`config.mk`:
```
export PLATFORM = asap7
export DESIGN_NAME = planificador_agua
export DESIGN_NICKNAME = d
export VERILOG_FILES = /design/src/rtl/agua_pkg.sv /design/src/rtl/tick_segundos.sv /design/src/rtl/planificador_agua.sv
export SDC_FILE = /design/constraint.sdc
export NUM_CORES = 1
export LEC_CHECK = 0
export BUFFER_PORTS_ARGS = -buffer_cell BUFx3_ASAP7_75t_R
export CAP_MARGIN = 10
export CORE_MARGIN = 1
export CORE_UTILIZATION = 35
export CORNER = BC
export CTS_BUF_LIST = BUFx16f_ASAP7_75t_R
export DETAILED_ROUTE_END_ITERATION = 16
export PLACE_DENSITY = 0.59
export RECOVER_POWER = 25
export SYNTH_ARGS = -nofsm -noshare
export SYNTH_HDL_FRONTEND = slang
export SYNTH_SLANG_ARGS = --single-unit
```
`constraint.sdc`:
```
# times in ps, capacitances in fF
create_clock -name clk -period 685 [get_ports clk]
set_input_delay 137 -clock clk [delete_from_list [all_inputs] [get_ports clk]]
set_output_delay 137 -clock clk [all_outputs]
set_load 0.5 [all_outputs]
```
`src/rtl/agua_pkg.sv`:
```
// Shared definitions for the water-path sequencer: state codes, counter width
// and the level-sensor consistency check.
package agua_pkg;

  localparam int CNT_W = 16;

  localparam logic [2:0] ST_REPOSO   = 3'd0;
  localparam logic [2:0] ST_REGANDO  = 3'd1;
  localparam logic [2:0] ST_ESPERA   = 3'd2;
  localparam logic [2:0] ST_LLENANDO = 3'd3;
  localparam logic [2:0] ST_FALLA    = 3'd4;

  // High sensor wet while the low one reads dry cannot happen physically.
  function automatic logic falla_sensor(input logic low_level, input logic high_level);
    return high_level & ~low_level;
  endfunction

endpackage

```
`src/rtl/tick_segundos.sv`:
```
// One-second tick generator; restart realigns the second boundary to the
// current cycle so each timed state starts on a fresh second.
module tick_segundos #(
  parameter int CLK_HZ = 50_000_000
) (
  input  logic clk,
  input  logic rst_n,
  input  logic restart,
  output logic tick
);

  localparam int PW = (CLK_HZ > 1) ? $clog2(CLK_HZ) : 1;

  logic [PW-1:0] pre;

  assign tick = (pre == PW'(CLK_HZ - 1));

  always_ff @(posedge clk) begin
    if (!rst_n || restart) begin
      pre <= '0;
    end else if (tick) begin
      pre <= '0;
    end else begin
      pre <= pre + PW'(1);
    end
  end

endmodule

```
`src/rtl/planificador_agua.sv`:
```
// Water-path sequencer: arbitrates pump and electrovalve on the shared supply,
// times watering, cooldown and tank refill, and flags tank alarms/faults.
module planificador_agua
  import agua_pkg::*;
#(
  parameter int CLK_HZ        = 50_000_000,
  parameter int T_BASE        = 5,
  parameter int T_REPOSO      = 30,
  parameter int T_MAX_LLENADO = 600
) (
  input  logic       clk,
  input  logic       rst_n,
  input  logic       regar,
  input  logic [3:0] maceta,
  input  logic       mod_bomba,
  input  logic       mod_electrov,
  input  logic       low_level,
  input  logic       high_level,
  output logic       activar_b,
  output logic       activar_ev,
  output logic       alarma_tanque,
  output logic       error_llenado,
  output logic [2:0] estado
);

  if ((15 * T_BASE > 65535) || (T_REPOSO > 65535) || (T_MAX_LLENADO > 65535)) begin : g_chk_ancho
    $error("planificador_agua: timing parameter does not fit the 16-bit seconds counter");
  end

  logic [4:0] meta, sinc;
  logic       s_regar, s_bomba, s_ev, s_low, s_high, falla;
  logic [2:0] state, state_nx;
  logic [CNT_W-1:0] cnt, cnt_nx;
  logic       tick, entrada, fin;

  always_ff @(posedge clk) begin
    if (!rst_n) begin
      meta <= '0;
      sinc <= '0;
    end else begin
      meta <= {regar, mod_bomba, mod_electrov, low_level, high_level};
      sinc <= meta;
    end
  end

  assign {s_regar, s_bomba, s_ev, s_low, s_high} = sinc;
  assign falla   = falla_sensor(s_low, s_high);
  assign entrada = (state_nx != state);
  // Last tick of the last second: leaving here makes the state last N*CLK_HZ cycles.
  assign fin     = tick && (cnt <= CNT_W'(1));

  tick_segundos #(.CLK_HZ(CLK_HZ)) u_tick (
    .clk     (clk),
    .rst_n   (rst_n),
    .restart (entrada),
    .tick    (tick)
  );

  always_comb begin
    state_nx = state;
    case (state)
      ST_REPOSO: begin
        if (falla)                                       state_nx = ST_FALLA;
        else if (s_ev && !s_low)                         state_nx = ST_LLENANDO;
        else if (s_regar && s_bomba && s_low && maceta != 4'd0) state_nx = ST_REGANDO;
      end
      ST_REGANDO: begin
        if (falla)         state_nx = ST_FALLA;
        else if (!s_low)   state_nx = s_ev ? ST_LLENANDO : ST_REPOSO;
        else if (!s_bomba) state_nx = ST_REPOSO;
        else if (fin)      state_nx = ST_ESPERA;
      end
      ST_ESPERA: begin
        if (falla)               state_nx = ST_FALLA;
        else if (!s_low && s_ev) state_nx = ST_LLENANDO;
        else if (fin)            state_nx = ST_REPOSO;
      end
      ST_LLENANDO: begin
        if (falla)       state_nx = ST_FALLA;
        else if (s_high) state_nx = ST_REPOSO;
        else if (!s_ev)  state_nx = ST_REPOSO;
        else if (fin)    state_nx = ST_FALLA;
      end
      ST_FALLA: begin
        if (!s_ev && !falla) state_nx = ST_REPOSO;
      end
      default: state_nx = ST_REPOSO;
    endcase
  end

  always_comb begin
    cnt_nx = cnt;
    if (entrada) begin
      case (state_nx)
        ST_REGANDO:  cnt_nx = CNT_W'(maceta) * CNT_W'(T_BASE);
        ST_ESPERA:   cnt_nx = CNT_W'(T_REPOSO);
        ST_LLENANDO: cnt_nx = CNT_W'(T_MAX_LLENADO);
        default:     cnt_nx = '0;
      endcase
    end else if (tick && cnt != '0) begin
      cnt_nx = cnt - CNT_W'(1);
    end
  end

  always_ff @(posedge clk) begin
    if (!rst_n) begin
      state         <= ST_REPOSO;
      cnt           <= '0;
      activar_b     <= 1'b0;
      activar_ev    <= 1'b0;
      alarma_tanque <= 1'b0;
      error_llenado <= 1'b0;
    end else begin
      state         <= state_nx;
      cnt           <= cnt_nx;
      activar_b     <= (state_nx == ST_REGANDO);
      activar_ev    <= (state_nx == ST_LLENANDO);
      alarma_tanque <= (state_nx == ST_LLENANDO) || (state_nx == ST_FALLA) || (!s_low && !s_ev);
      error_llenado <= (state_nx == ST_FALLA);
    end
  end

  assign estado = state;

endmodule

```
# After elaboration in Yosys (flattened, before gate mapping)
# Cells that the tools add are included.
word_totals:
  wordCells: 65
  reg_bits: 59
  out_inout_bits: 7
  inputBits: 11
op_classes:
  n_reduce_logical: 20
  eq_ne: 10
  magnitude_cmp: 1
  mux: 20
  addsub: 2
  bitwise: 2
  multipliers: 1
ops:
  columns: ["operator", "count"]
  rows:
  - ["$mux 3", 15]
  - ["$mux 16", 2]
  - ["$pmux 10 s3", 1]
  - ["$add 26x1->26 const B", 1]
  - ["$eq 26x26->1 const B", 1]
  - ["$le 16x1->1 const B", 1]
  - ["$reduce_bool 16->1", 1]
  - ["$sub 16x1->16 const B", 1]
  - ["$pmux 3 s5", 1]
  - ["$eq 3x2->1 const B", 4]
  - ["$logic_and 1x1->1", 8]
  - ["$mul 4x3->7 const B", 1]
  - ["$eq 3x1->1 const B", 2]
  - ["$eq 3x3->1 const B", 2]
  - ["$logic_not 1->1", 4]
  - ["$reduce_bool 4->1", 1]
  - ["$logic_not 3->1", 1]
  - ["$logic_or 1x1->1", 3]
  - ["$ne 3x3->1", 1]
  - ["$mux 2", 1]
  - ["$reduce_bool 2->1", 1]
  - ["$reduce_or 2->1", 1]
  - ["$and 1x1->1", 1]
  - ["$not 1->1", 1]

# Longest topological paths before layout
# Gate-level depths: netlist of the first run.
logic_depth:
  word_depth: 10
  ltp_mapped: 11
  depth_no_buf: 8

# Cells and area by module
# Synthesis of the first run repeated with hierarchy kept, for this count alone.
unflattened:
  hier_cells: 311
  area_unflattened_um2: 42.369
modules_own_cells:
  columns: ["mod", "area_per_inst_um2", "instances", "cells_per_inst"]
  rows:
  - ["planificador_agua", 26.054, 1, 195]
  - ["tick_segundos", 16.315, 1, 116]

# Worst setup path after synthesis of the first run
# Ideal clock, no wire load.
synth_path:
  path_type: "input to register"
  start: "in maceta[1]"
  end: "reg u_tick.pre[6]"
  setup_time_ps: 15.3
  required_ps: 669.7
  slack_ps: 331.8
  path_stages: 11
  arrival_ps: 337.9
  path_cell_list: "BUFx2 -> OR4x1 -> AND4x1 -> AO21x1 -> AND2x2 -> NAND2x1 -> AND4x1 -> BUFx6f -> AND3x2 -> BUFx4f -> AND3x1"
synth_via:
  elab_chain_len: 9
synth_lines:
  columns: ["element", "line", "text"]
  rows:
  - ["from (decl)", "planificador_agua.sv:14", "input logic [3:0] maceta,"]
  - ["$reduce_bool 4->1", "planificador_agua.sv:65", "else if (s_regar && s_bomba && s_low && maceta != 4'd0) state_nx = ST_REGANDO;"]
  - ["$logic_and 1x1->1", "planificador_agua.sv:65", null]
  - ["$mux 3", "planificador_agua.sv:65", null]
  - ["$mux 3", "planificador_agua.sv:64", "else if (s_ev && !s_low) state_nx = ST_LLENANDO;"]
  - ["$mux 3", "planificador_agua.sv:63", "if (falla) state_nx = ST_FALLA;"]
  - ["$pmux 3 s5", "planificador_agua.sv:61", "case (state)"]
  - ["$ne 3x3->1", "planificador_agua.sv:48", "assign entrada = (state_nx != state);"]
  - ["$logic_or 1x1->1", "tick_segundos.sv:19", "if (!rst_n || restart) begin"]
  - ["$reduce_or 2->1 (no line)", null, null]
  - ["to (signal assigned)", "tick_segundos.sv:24", "pre <= pre + PW'(1);"]
  - ["to (decl)", "tick_segundos.sv:14", "logic [PW-1:0] pre;"]
# Every way passes these cells.
# A chain may end at the register's enable or synchronous reset.

# Final worst setup path of the first run
layout_path:
  start: "reg u_tick.pre[0]"
  end: "reg u_tick.pre[23]"
layout_via:
  elab_chain_len: 10
  elab_cells_between_ends: 18
  cone_classes: "add/sub (1); eq/ne (2); mux (12); reduce/logical (3)"
layout_lines:
  columns: ["element", "line", "text"]
  rows:
  - ["$eq 26x26->1", "tick_segundos.sv:16", "assign tick = (pre == PW'(CLK_HZ - 1));"]
  - ["$logic_and 1x1->1", "planificador_agua.sv:50", "assign fin = tick && (cnt <= CNT_W'(1));"]
  - ["$mux 3, on equally long branches", "planificador_agua.sv:82, planificador_agua.sv:71", null]
  - ["$mux 3, on equally long branches", "planificador_agua.sv:81, planificador_agua.sv:70", null]
  - ["$mux 3, on equally long branches", "planificador_agua.sv:80, planificador_agua.sv:69", null]
  - ["$mux 3, on equally long branches", "planificador_agua.sv:79, planificador_agua.sv:68", null]
  - ["$pmux 3 s5", "planificador_agua.sv:61", null]
  - ["$ne 3x3->1", "planificador_agua.sv:48", null]
  - ["$logic_or 1x1->1", "tick_segundos.sv:19", null]
  - ["$reduce_or 2->1 (no line)", null, null]
# Several ways; a longest one is shown, not always the timed one.

==> metrics.txt, run 1 <==
outcome=finished clean; largest stage delay on the critical path=about 50 ps; Area Growth Syn to Fin=13.6%; Overflow after GRT=0; Sw Share=0.234; Die Wd=approximately 13 µm; Worst setup EP type=register; Total Wirelength=roughly 640 µm; CTS tree=done; Peak Freq=2700 MHz; fraction of the mapped netlist area in adder cells=0.00304; clock transition at the registers of the reported paths=8 ps; HPWL after DPL=about 450 µm; leading post-synthesis cells by cell area=DFFHQNx1 39%, AND2x2 8.5%, AND3x1 6.9%; Initial DRC Count=40; Seq/Total Area, Yosys=0.392; Simple-Gate Fraction of Synth Area=0.353; first-pass GRT wire length=1110 µm; WS Path Type=reg2reg; core area=roughly 120 µm²; hold path depth=2; # IOs=18; fin util=0.410; top cells by count, synth=58 x DFFHQNx1, 42 x AND2x2, 34 x AND3x1; synthesized netlist cell count=325; Arr. time, crit path=slightly above 400 ps; max_cap viols=0; dominant synthesized flop cell=DFFHQNx1; slew margin rel.=0.690; period utilisation layout=0.540; Pwr Total=0.353 mW; number of CTS-inserted buffers=9; Routed M2 length=296 µm; routed wl M3=289 µm; clk buf depth=2; antenna cell count=0; post-CTS sizing=0; Critical-path top delay cell=AND3x2; Die ar.=between 150 and 200 µm²; Logic pwr share=0.087; clk root buf=BUFx16f; P_sw=0.0825 mW; Layout Cells excl Fill=about 430; CP max FO=25; hold violation total from the final report=0; cell area after synthesis=43.2 µm²; power share of the sequential group=0.386; pwr/cell area=~7200 nW/µm²; Synth Register Bits=58; Mapped Avg Cell Area=between 0.1 and 0.15 µm²; Detailed Routing Iterations Pass 1=4; synth unique cells=34; Hold Path Origin=meta[3]; Pint=~0.27 mW; most frequent cell after synthesis=DFFHQNx1; Crit Reg-Reg Startpoint=u_tick.pre[0]; Mapped Nets=336; largest family of logic cells by synthesized area=simple AND/OR/NAND/NOR gates; Placed Cells=409; CP required=718 ps; Ys Warns=1; hold buffers post-CTS=0; Initial Util=0.361; area share of xor/xnor cells in the synthesized design=0.0780; RSZ-0062 raised after global routing=false; asr flop ratio synth=0; routed length per instance=1.51 µm; final setup TNS=0 ps; number of buffers added on ports=17; setup violators final=0; Die Y=13.1 µm; vias=about 2,600; Yosys top cell area share=0.392; Max Used Layer=M5; pin count of the biggest net entering global routing=27; worst slew pin tran=99.2 ps; Period minus WS final=370 ps; post-synth top area cell=DFFHQNx1; Total GRT Usage=0.0507; Tightest Hold Check Type=reg2reg; leakage=~34 nW; Hold Path End=sinc[3]; Final #Nets=351; ANT nets after route=0; Sink Count=58; htree depth=3; worst r2r path cells=8; Reg-to-Reg End=u_tick.pre[23]; startpoint types=register; worst reg2reg setup slack=315 ps; DR vias/cell=6.19; crit-path cells=OR5x2, OR3x4, OR4x1, OA21x2, OR3x1, AND4x1, AND3x2, OA211x2; Skew-Pair Late Insertion Delay=37 ps; vias in the first global route=2,523; Compound-Gate Fraction of Synth Area=0.124; clock power share=0.527; share of cells above drive strength 1=0.388; skew final=3.81 ps; Routed M4 length=31 µm; gpl congestion=0.504; DRC viols=0; num rows=40; peak supply drop=~0.0025 V; final slew viol count=0; Post-CTS Setup Bufs=0; hold slack=40.9 ps
-- cell families (layout without fill, tap and decap cells) --
kind of cell | count (synthesis) | count (layout)
DFF | 58 | 58
xor gates and xnor gates | 21 | 21
and+or+nand+nor | 160 | 160
buffers and inverters | 35 | 55
AOI/OAI and AO/OA | 50 | 50
adders and majority gates | 1 | 1
-- flip-flops by register name (all words and copies together), names as in the netlist --
name / count
activar_ev: 1
error_llenado: 1
u_tick.pre: 26
cnt: 16
activar_b: 1
estado: 2
meta: 5
alarma_tanque: 1
sinc: 5
-- cell usage in the layout, fill, tap and decap left out, types with 2 or more instances in the layout --
master and n:
AO21x1 12, OA211x2 7, AND2x2 42, AND4x1 14, AND3x1 34, NAND3x1 5, AOI21x1 6, INVx1 22
OR4x1 7, OR3x2 2, BUFx16f 9, BUFx2 4, INVx3 2, OR5x1 3, OR5x2 2, INVx2 5
NAND2x1 23, XNOR2x2 11, OA21x2 11, OAI21x1 12, OR3x1 5, OR3x4 2, XOR2x2 10, OR2x2 8
OR2x4 2, BUFx3 13, DFFHQNx1 58, NOR2x1 6
-- critical path: cells and delay by family, from the launching register on --
kind	cells	cell delay, ps
simple gates	6	245
flops	1	47
compound gates	2	66
-- power groups by stage --
stage	Clock [mW]	Combinational, mW	Sequential (mW)
finish	0.186	0.0306	0.136
global route	0.193	0.0321	0.136
CTS	0.188	0.0310	0.136
detailed placement	0	0.0309	0.139
global placement	0	0.0309	0.139
floorplan	0	0.0280	0.139
-- layer usage --
layer  GRT usage  vias to the layer above
M6             0                        0
M2         0.113                     1397
M7             0                        -
M4        0.0216                       23
M3        0.0914                       64
M5        0.0252                        0
M1             -                     1146
-- how the worst max path moves through the flow --
| stage | startpoint | endpoint | slack [ps] | cells after the start |
|---|---|---|---|---|
| 2_1_floorplan | maceta[1] | u_tick.pre[6] | 332 | 11 |
| 3_3_place_gp | maceta[1] | u_tick.pre[23] | 287 | 9 |
| 3_5_place_dp | maceta[1] | u_tick.pre[20] | 285 | 9 |
| 4_1_cts | u_tick.pre[0] | u_tick.pre[23] | 314 | 8 |
| 5_1_grt | u_tick.pre[0] | u_tick.pre[23] | 302 | 8 |
| 6_report | u_tick.pre[0] | u_tick.pre[23] | 315 | 8 |
-- cell type report --
| type | count | area [µm²] |
|---|---|---|
| Sequential cell | 58 | 16.9 |
| Clock buffer | 9 | 2.89 |
| Inverter | 22 | 0.962 |
| Timing Repair Buffer | 17 | 1.43 |
| Clock inverter | 7 | 0.437 |
| Fill cell | 565 | 70.5 |
| Tap cell | 80 | 2.33 |
| Multi-Input combinational cell | 232 | 24.1 |
-- per-stage QoR --
| stage | cell area [µm²] | worst slack, ps |
|---|---|---|
| floorplan | 43.2 | 332 |
| global placement | 45.8 | 287 |
| detailed placement | 45.8 | 285 |
| CTS | 49.1 | 314 |
| global route | 49.0 | 302 |
| finish | 49.0 | 315 |
(Power assumes the default switching activity.)
==> run 2: changes to the inputs <==
--- a/config.mk
+++ b/config.mk
@@ -12,7 +12,7 @@
 export CORNER = BC
 export CTS_BUF_LIST = BUFx16f_ASAP7_75t_R
 export DETAILED_ROUTE_END_ITERATION = 16
-export PLACE_DENSITY = 0.59
+export PLACE_DENSITY = 0.61
 export RECOVER_POWER = 25
 export SYNTH_ARGS = -nofsm -noshare
 export SYNTH_HDL_FRONTEND = slang
==> constraint.sdc (replaced) <==
# times in ps, capacitances in fF
create_clock -name clk -period 325 [get_ports clk]
set_input_delay 65 -clock clk [delete_from_list [all_inputs] [get_ports clk]]
set_output_delay 65 -clock clk [all_outputs]
set_load 0.5 [all_outputs]
==> metrics.txt, run 2 (same netlist as run 1, synthesis figures left out) <==
slew margin rel.=0.800 (+0.110); Tightest Hold Check Type=in2reg; Die Wd=13.1 µm (unchanged); leakage=34.3 nW (+1.9%); WS Path Type=reg2reg; ANT nets after route=0 (unchanged); Sink Count=58 (unchanged); Arr. time, crit path=338 ps (-65 ps); setup violators final=0 (unchanged); CP required=355 ps (-363 ps); # IOs=18 (unchanged); CP Buf/Inv Count=1 (+1); crit-path cells=OR5x2, OR3x4, OR4x1, OA21x2, OR3x1, AND4x1, BUFx3, AND2x2, OA21x2; Placed Cells=415 (+1.5%); largest stage delay on the critical path=47 ps (-3 ps); Filler cells=603 (+6.7%); max_cap viols=0 (unchanged); Skew-Pair Late Insertion Delay=38 ps (about the same); Total Wirelength=647 µm (+0.94%); Critical-path top delay cell=OR5x2; Largest regs=u_tick.pre x26, cnt x16; Post-CTS Setup Bufs=0 (unchanged); core area=120 µm² (unchanged); Largest Register=u_tick.pre; outcome=finished clean; commonest non-fill, non-tap cell in the layout=DFFHQNx1; CTS tree=done; Die Y=13.1 µm (unchanged); final slew viol count=0 (unchanged); RSZ-0062 raised after global routing=false; DRC viols=0 (unchanged); vias=2,671 (+1.6%); num rows=40 (unchanged); Peak Freq=3250 MHz (+20%); final setup TNS=0 ps (unchanged); routed length per instance=1.50 µm (-0.47%); clk root buf=BUFx16f; post-CTS sizing=0 (unchanged); clk buf depth=2 (unchanged); Total GRT Usage=0.0508 (+0.000121); FF/Latch Area=16.9 µm² (unchanged); antenna cell count=0 (unchanged); Final Instance Area=49.5 µm² (+1.0%); max FFs per register=26 (unchanged); Worst setup EP type=register; number of CTS-inserted buffers=9 (unchanged); Period minus WS final=308 ps (-62.4 ps); Area Growth Syn to Fin=14.7%; Initial DRC Count=33 (-18%); gpl congestion=0.517 (+2.6%); Detailed Routing Iterations Pass 1=3 (-1); most frequent cells in the layout=58 x DFFHQNx1, 42 x AND2x2, 34 x AND3x1; clock transition at the registers of the reported paths=8 ps (about the same); Final #Nets=357 (+1.7%); worst slew pin tran=63.9 ps (-35.3 ps); hold violation total from the final report=0 (unchanged); peak supply drop=0.00401 V (+60%); first-pass GRT wire length=1110 µm (+0.45%); worst reg2reg setup slack=17 ps (-298 ps); vias in the first global route=2,571 (+1.9%); Initial Util=0.361 (unchanged); post-place instance area=46.3 µm² (+1.3%); HPWL after DPL=480 µm (+5.5%); period utilisation layout=0.947 (+0.407); startpoint types=register; multi-input logic area=24.1 µm² (unchanged); DR vias/cell=6.20 (+0.15%); pwr/cell area=14,900 nW/µm² (+110%); skew final=3.81 ps (+0.00314 ps); cell mode on critical path=OA21x2; htree depth=3 (unchanged); hold buffers post-CTS=0 (unchanged); CP max FO=16 (-36%); pin count of the biggest net entering global routing=27 (unchanged); Die ar.=172 µm² (unchanged); CP top delay family=simple AND/OR/NAND/NOR gates; Overflow after GRT=0 (unchanged); Layout Cells excl Fill=431 (+1.4%); number of buffers added on ports=17 (unchanged); share of cells above drive strength 1=0.387 (-0.000941)
[run 2: cell count changes in the layout (fill, tap and decap cells not counted), sizes merged]
| cell | delta |
|---|---|
| BUF | +6 |
[run 2: through the flow]
step                      power, mW  hold slack [ps]  setup slack [ps]  utilization
after global routing          0.755             37.1              7.64        0.414
after floorplan               0.351             41.3              10.2            -
after detailed placement      0.362             42.0              16.5        0.388
after CTS                     0.743             36.9              15.7        0.415
after global placement        0.361             41.5              19.6        0.388
final                         0.738             38.8              17.2        0.414
[run 2: layout make-up]
type                    instances  share of cell area
clock inverters                 7             0.00736
well taps                      80              0.0471
inverters                      22              0.0194
multi-input cells             232               0.486
flip-flops and latches         58               0.341
clock buffers                   9              0.0583
repair buffers                 23              0.0403
[run 2: worst paths after layout]
kind                 start      end  cells after the start
max          u_tick.pre[2]   cnt[0]                      9
max reg2reg  u_tick.pre[2]   cnt[0]                      9
min reg2reg        meta[2]  sinc[2]                      2
min           mod_electrov  meta[2]                      2
[run 2: metal layers]
metal / global-route usage / share of wire / up-vias / wire (µm)
M7: 0 / 0 / - / 0
M6: 0 / 0 / 0 / 0
M5: 0.0237 / 0.034 / 0 / 22
M4: 0.0201 / 0.056 / 18 / 36
M3: 0.0954 / 0.47 / 81 / 305
M2: 0.111 / 0.44 / 1414 / 283
M1: - / - / 1158 / -
[run 2: worst register-to-register path, stage by stage (launching register included)]
cell and delay (ps):
DFFHQNx1 41, OR5x2 47, OR3x4 41, OR4x1 41
OA21x2 23, OR3x1 20, AND4x1 15, BUFx3 24
AND2x2 28, OA21x2 20
[run 2: report_power, final]
group | internal, mW | switching, mW
logic | 0.0346 | 0.0345
registers | 0.280 | 0.00593
clock network | 0.256 | 0.126
total | 0.571 | 0.166
==> run 3: changes to the inputs <==
--- a/config.mk
+++ b/config.mk
@@ -14,6 +14,7 @@
 export DETAILED_ROUTE_END_ITERATION = 16
 export PLACE_DENSITY = 0.61
 export RECOVER_POWER = 25
+export REMOVE_ABC_BUFFERS = 1
 export SYNTH_ARGS = -nofsm -noshare
 export SYNTH_HDL_FRONTEND = slang
 export SYNTH_SLANG_ARGS = --single-unit
==> metrics.txt, run 3 (same netlist as run 1, synthesis figures left out) <==
period utilisation layout=0.951 (+0.00354); clock power share=0.575 (+0.057); core area=120 µm² (unchanged); Largest Register=u_tick.pre; num rows=40 (unchanged); RSZ-0062 raised after global routing=false; skew final=3.51 ps (-0.302 ps); clock transition at the registers of the reported paths=9 ps (about the same); max_cap viols=0 (unchanged); commonest non-fill, non-tap cell in the layout=DFFHQNx1; Total Wirelength=663 µm (+2.5%); Pint=0.653 mW (+14%); Post-CTS Setup Bufs=0 (unchanged); cell mode on critical path=OA21x2; WS Path Type=reg2reg; P_sw=0.181 mW (+9.0%); CP max FO=16 (unchanged); Skew-Pair Late Insertion Delay=37 ps (about the same); Worst setup EP type=register; CP Buf/Inv Count=1 (unchanged); pwr/cell area=16,600 nW/µm² (+11%); share of cells above drive strength 1=0.399 (+0.0114); number of buffers added on ports=17 (unchanged); slew margin rel.=0.795 (-0.00537); final setup TNS=0 ps (unchanged); vias=2,707 (+1.3%); # IOs=18 (unchanged); worst slew pin tran=65.7 ps (+1.72 ps); DRC viols=0 (unchanged); Die ar.=172 µm² (unchanged); Critical-path top delay cell=OR5x2; largest stage delay on the critical path=47 ps (about the same); setup violators final=0 (unchanged); Tightest Hold Check Type=in2reg; Overflow after GRT=0 (unchanged); Sw Share=0.217 (-0.00836); peak supply drop=0.00615 V (+53%); ANT nets after route=0 (unchanged); gpl congestion=0.550 (+6.5%); crit-path cells=OR5x2, OR3x4, OR4x1, OA21x2, OR3x1, AND4x1, BUFx3, AND2x2, OA21x2; final slew viol count=0 (unchanged); Die Wd=13.1 µm (unchanged); leakage=35.2 nW (+2.9%); CP top delay family=simple AND/OR/NAND/NOR gates; max FFs per register=26 (unchanged); antenna cell count=0 (unchanged); Total GRT Usage=0.0526 (+0.00179); Detailed Routing Iterations Pass 1=4 (+1); Logic pwr share=0.083 (-0.011); Sink Count=58 (unchanged); clk buf depth=2 (unchanged); most frequent cells in the layout=58 x DFFHQNx1, 42 x AND2x2, 34 x AND3x1; Largest regs=u_tick.pre x26, cnt x16; post-CTS sizing=0 (unchanged); vias in the first global route=2,582 (+0.43%); power share of the sequential group=0.343 (-0.045); hold buffers post-CTS=0 (unchanged); CTS tree=done; Pwr Total=0.835 mW (+13%); first-pass GRT wire length=1140 µm (+3.1%); Initial Util=0.361 (unchanged); Die Y=13.1 µm (unchanged); Peak Freq=3240 MHz (-0.37%); hold violation total from the final report=0 (unchanged); Period minus WS final=309 ps (+1.15 ps); HPWL after DPL=487 µm (+1.4%); Final #Nets=357 (unchanged); outcome=finished clean; Initial DRC Count=87 (+160%); startpoint types=register; htree depth=3 (unchanged); Arr. time, crit path=339 ps (about the same); routed length per instance=1.54 µm (+2.5%); Area Growth Syn to Fin=16.8%; Filler cells=574 (-4.8%); pin count of the biggest net entering global routing=27 (unchanged); number of CTS-inserted buffers=9 (unchanged); DR vias/cell=6.28 (+1.3%); CP required=355 ps (about the same); clk root buf=BUFx16f
[run 3: changes by cell type in the layout (fill, tap and decap cells not counted), sizes merged]
cell,before,now
INV,29,26
BUF,32,35
[run 3: power by group through the flow]
stage	combinational, mW	clock, mW	sequential (mW)
after detailed placement	0.0698	0	0.292
after floorplan	0.0521	0	0.292
after global placement	0.0696	0	0.292
final	0.0692	0.480	0.286
after CTS	0.0700	0.483	0.286
after global routing	0.0727	0.492	0.286
[run 3: worst paths after layout]
check                               end     startpoint  depth (start not counted)  slack, ps
worst min-delay path            meta[2]   mod_electrov                          2         39
worst max-delay path             cnt[0]  u_tick.pre[2]                          9         16
worst min register to register  sinc[2]        meta[2]                          2         42
worst max register to register   cnt[0]  u_tick.pre[2]                          9         16
[run 3: stage by stage]
step                utilization  area (µm²)  hold slack, ps  std cells  setup slack (ps)
detailed placement        0.388        46.3            41.7        415              16.4
CTS                       0.422        50.5            36.5        431              15.4
global route              0.422        50.4            38.0        431              7.05
global placement          0.388        46.3            41.6        415              18.5
finish                    0.422        50.4            38.6        431              16.0
floorplan                     -        41.9            41.3        312             -18.8
[run 3: worst reg2reg max path, delay by kind of cell (launching register included)]
family / cells / stage delay (ps)
AOI/OAI and AO/OA: 2 / 43
and+or+nand+nor: 6 / 195
buffers and inverters: 1 / 23
DFF: 1 / 42
[run 3: layer usage]
metal,part of all wire,global-route usage,wire length (µm)
M2,0.44,0.119,295
M3,0.47,0.0974,314
M6,0,0,0
M4,0.045,0.0159,30
M5,0.033,0.0272,22
M7,0,0,0
[run 3: final cells by class]
type / count / area, µm² / share of cell area
Clock buffer: 12 / 3.85 / 0.0764
Clock inverter: 4 / 0.277 / 0.00550
Inverter: 22 / 0.962 / 0.0191
Multi-Input combinational cell: 232 / 24.1 / 0.478
Sequential cell: 58 / 16.9 / 0.336
Tap cell: 80 / 2.33 / 0.0463
Timing Repair Buffer: 23 / 2.00 / 0.0396
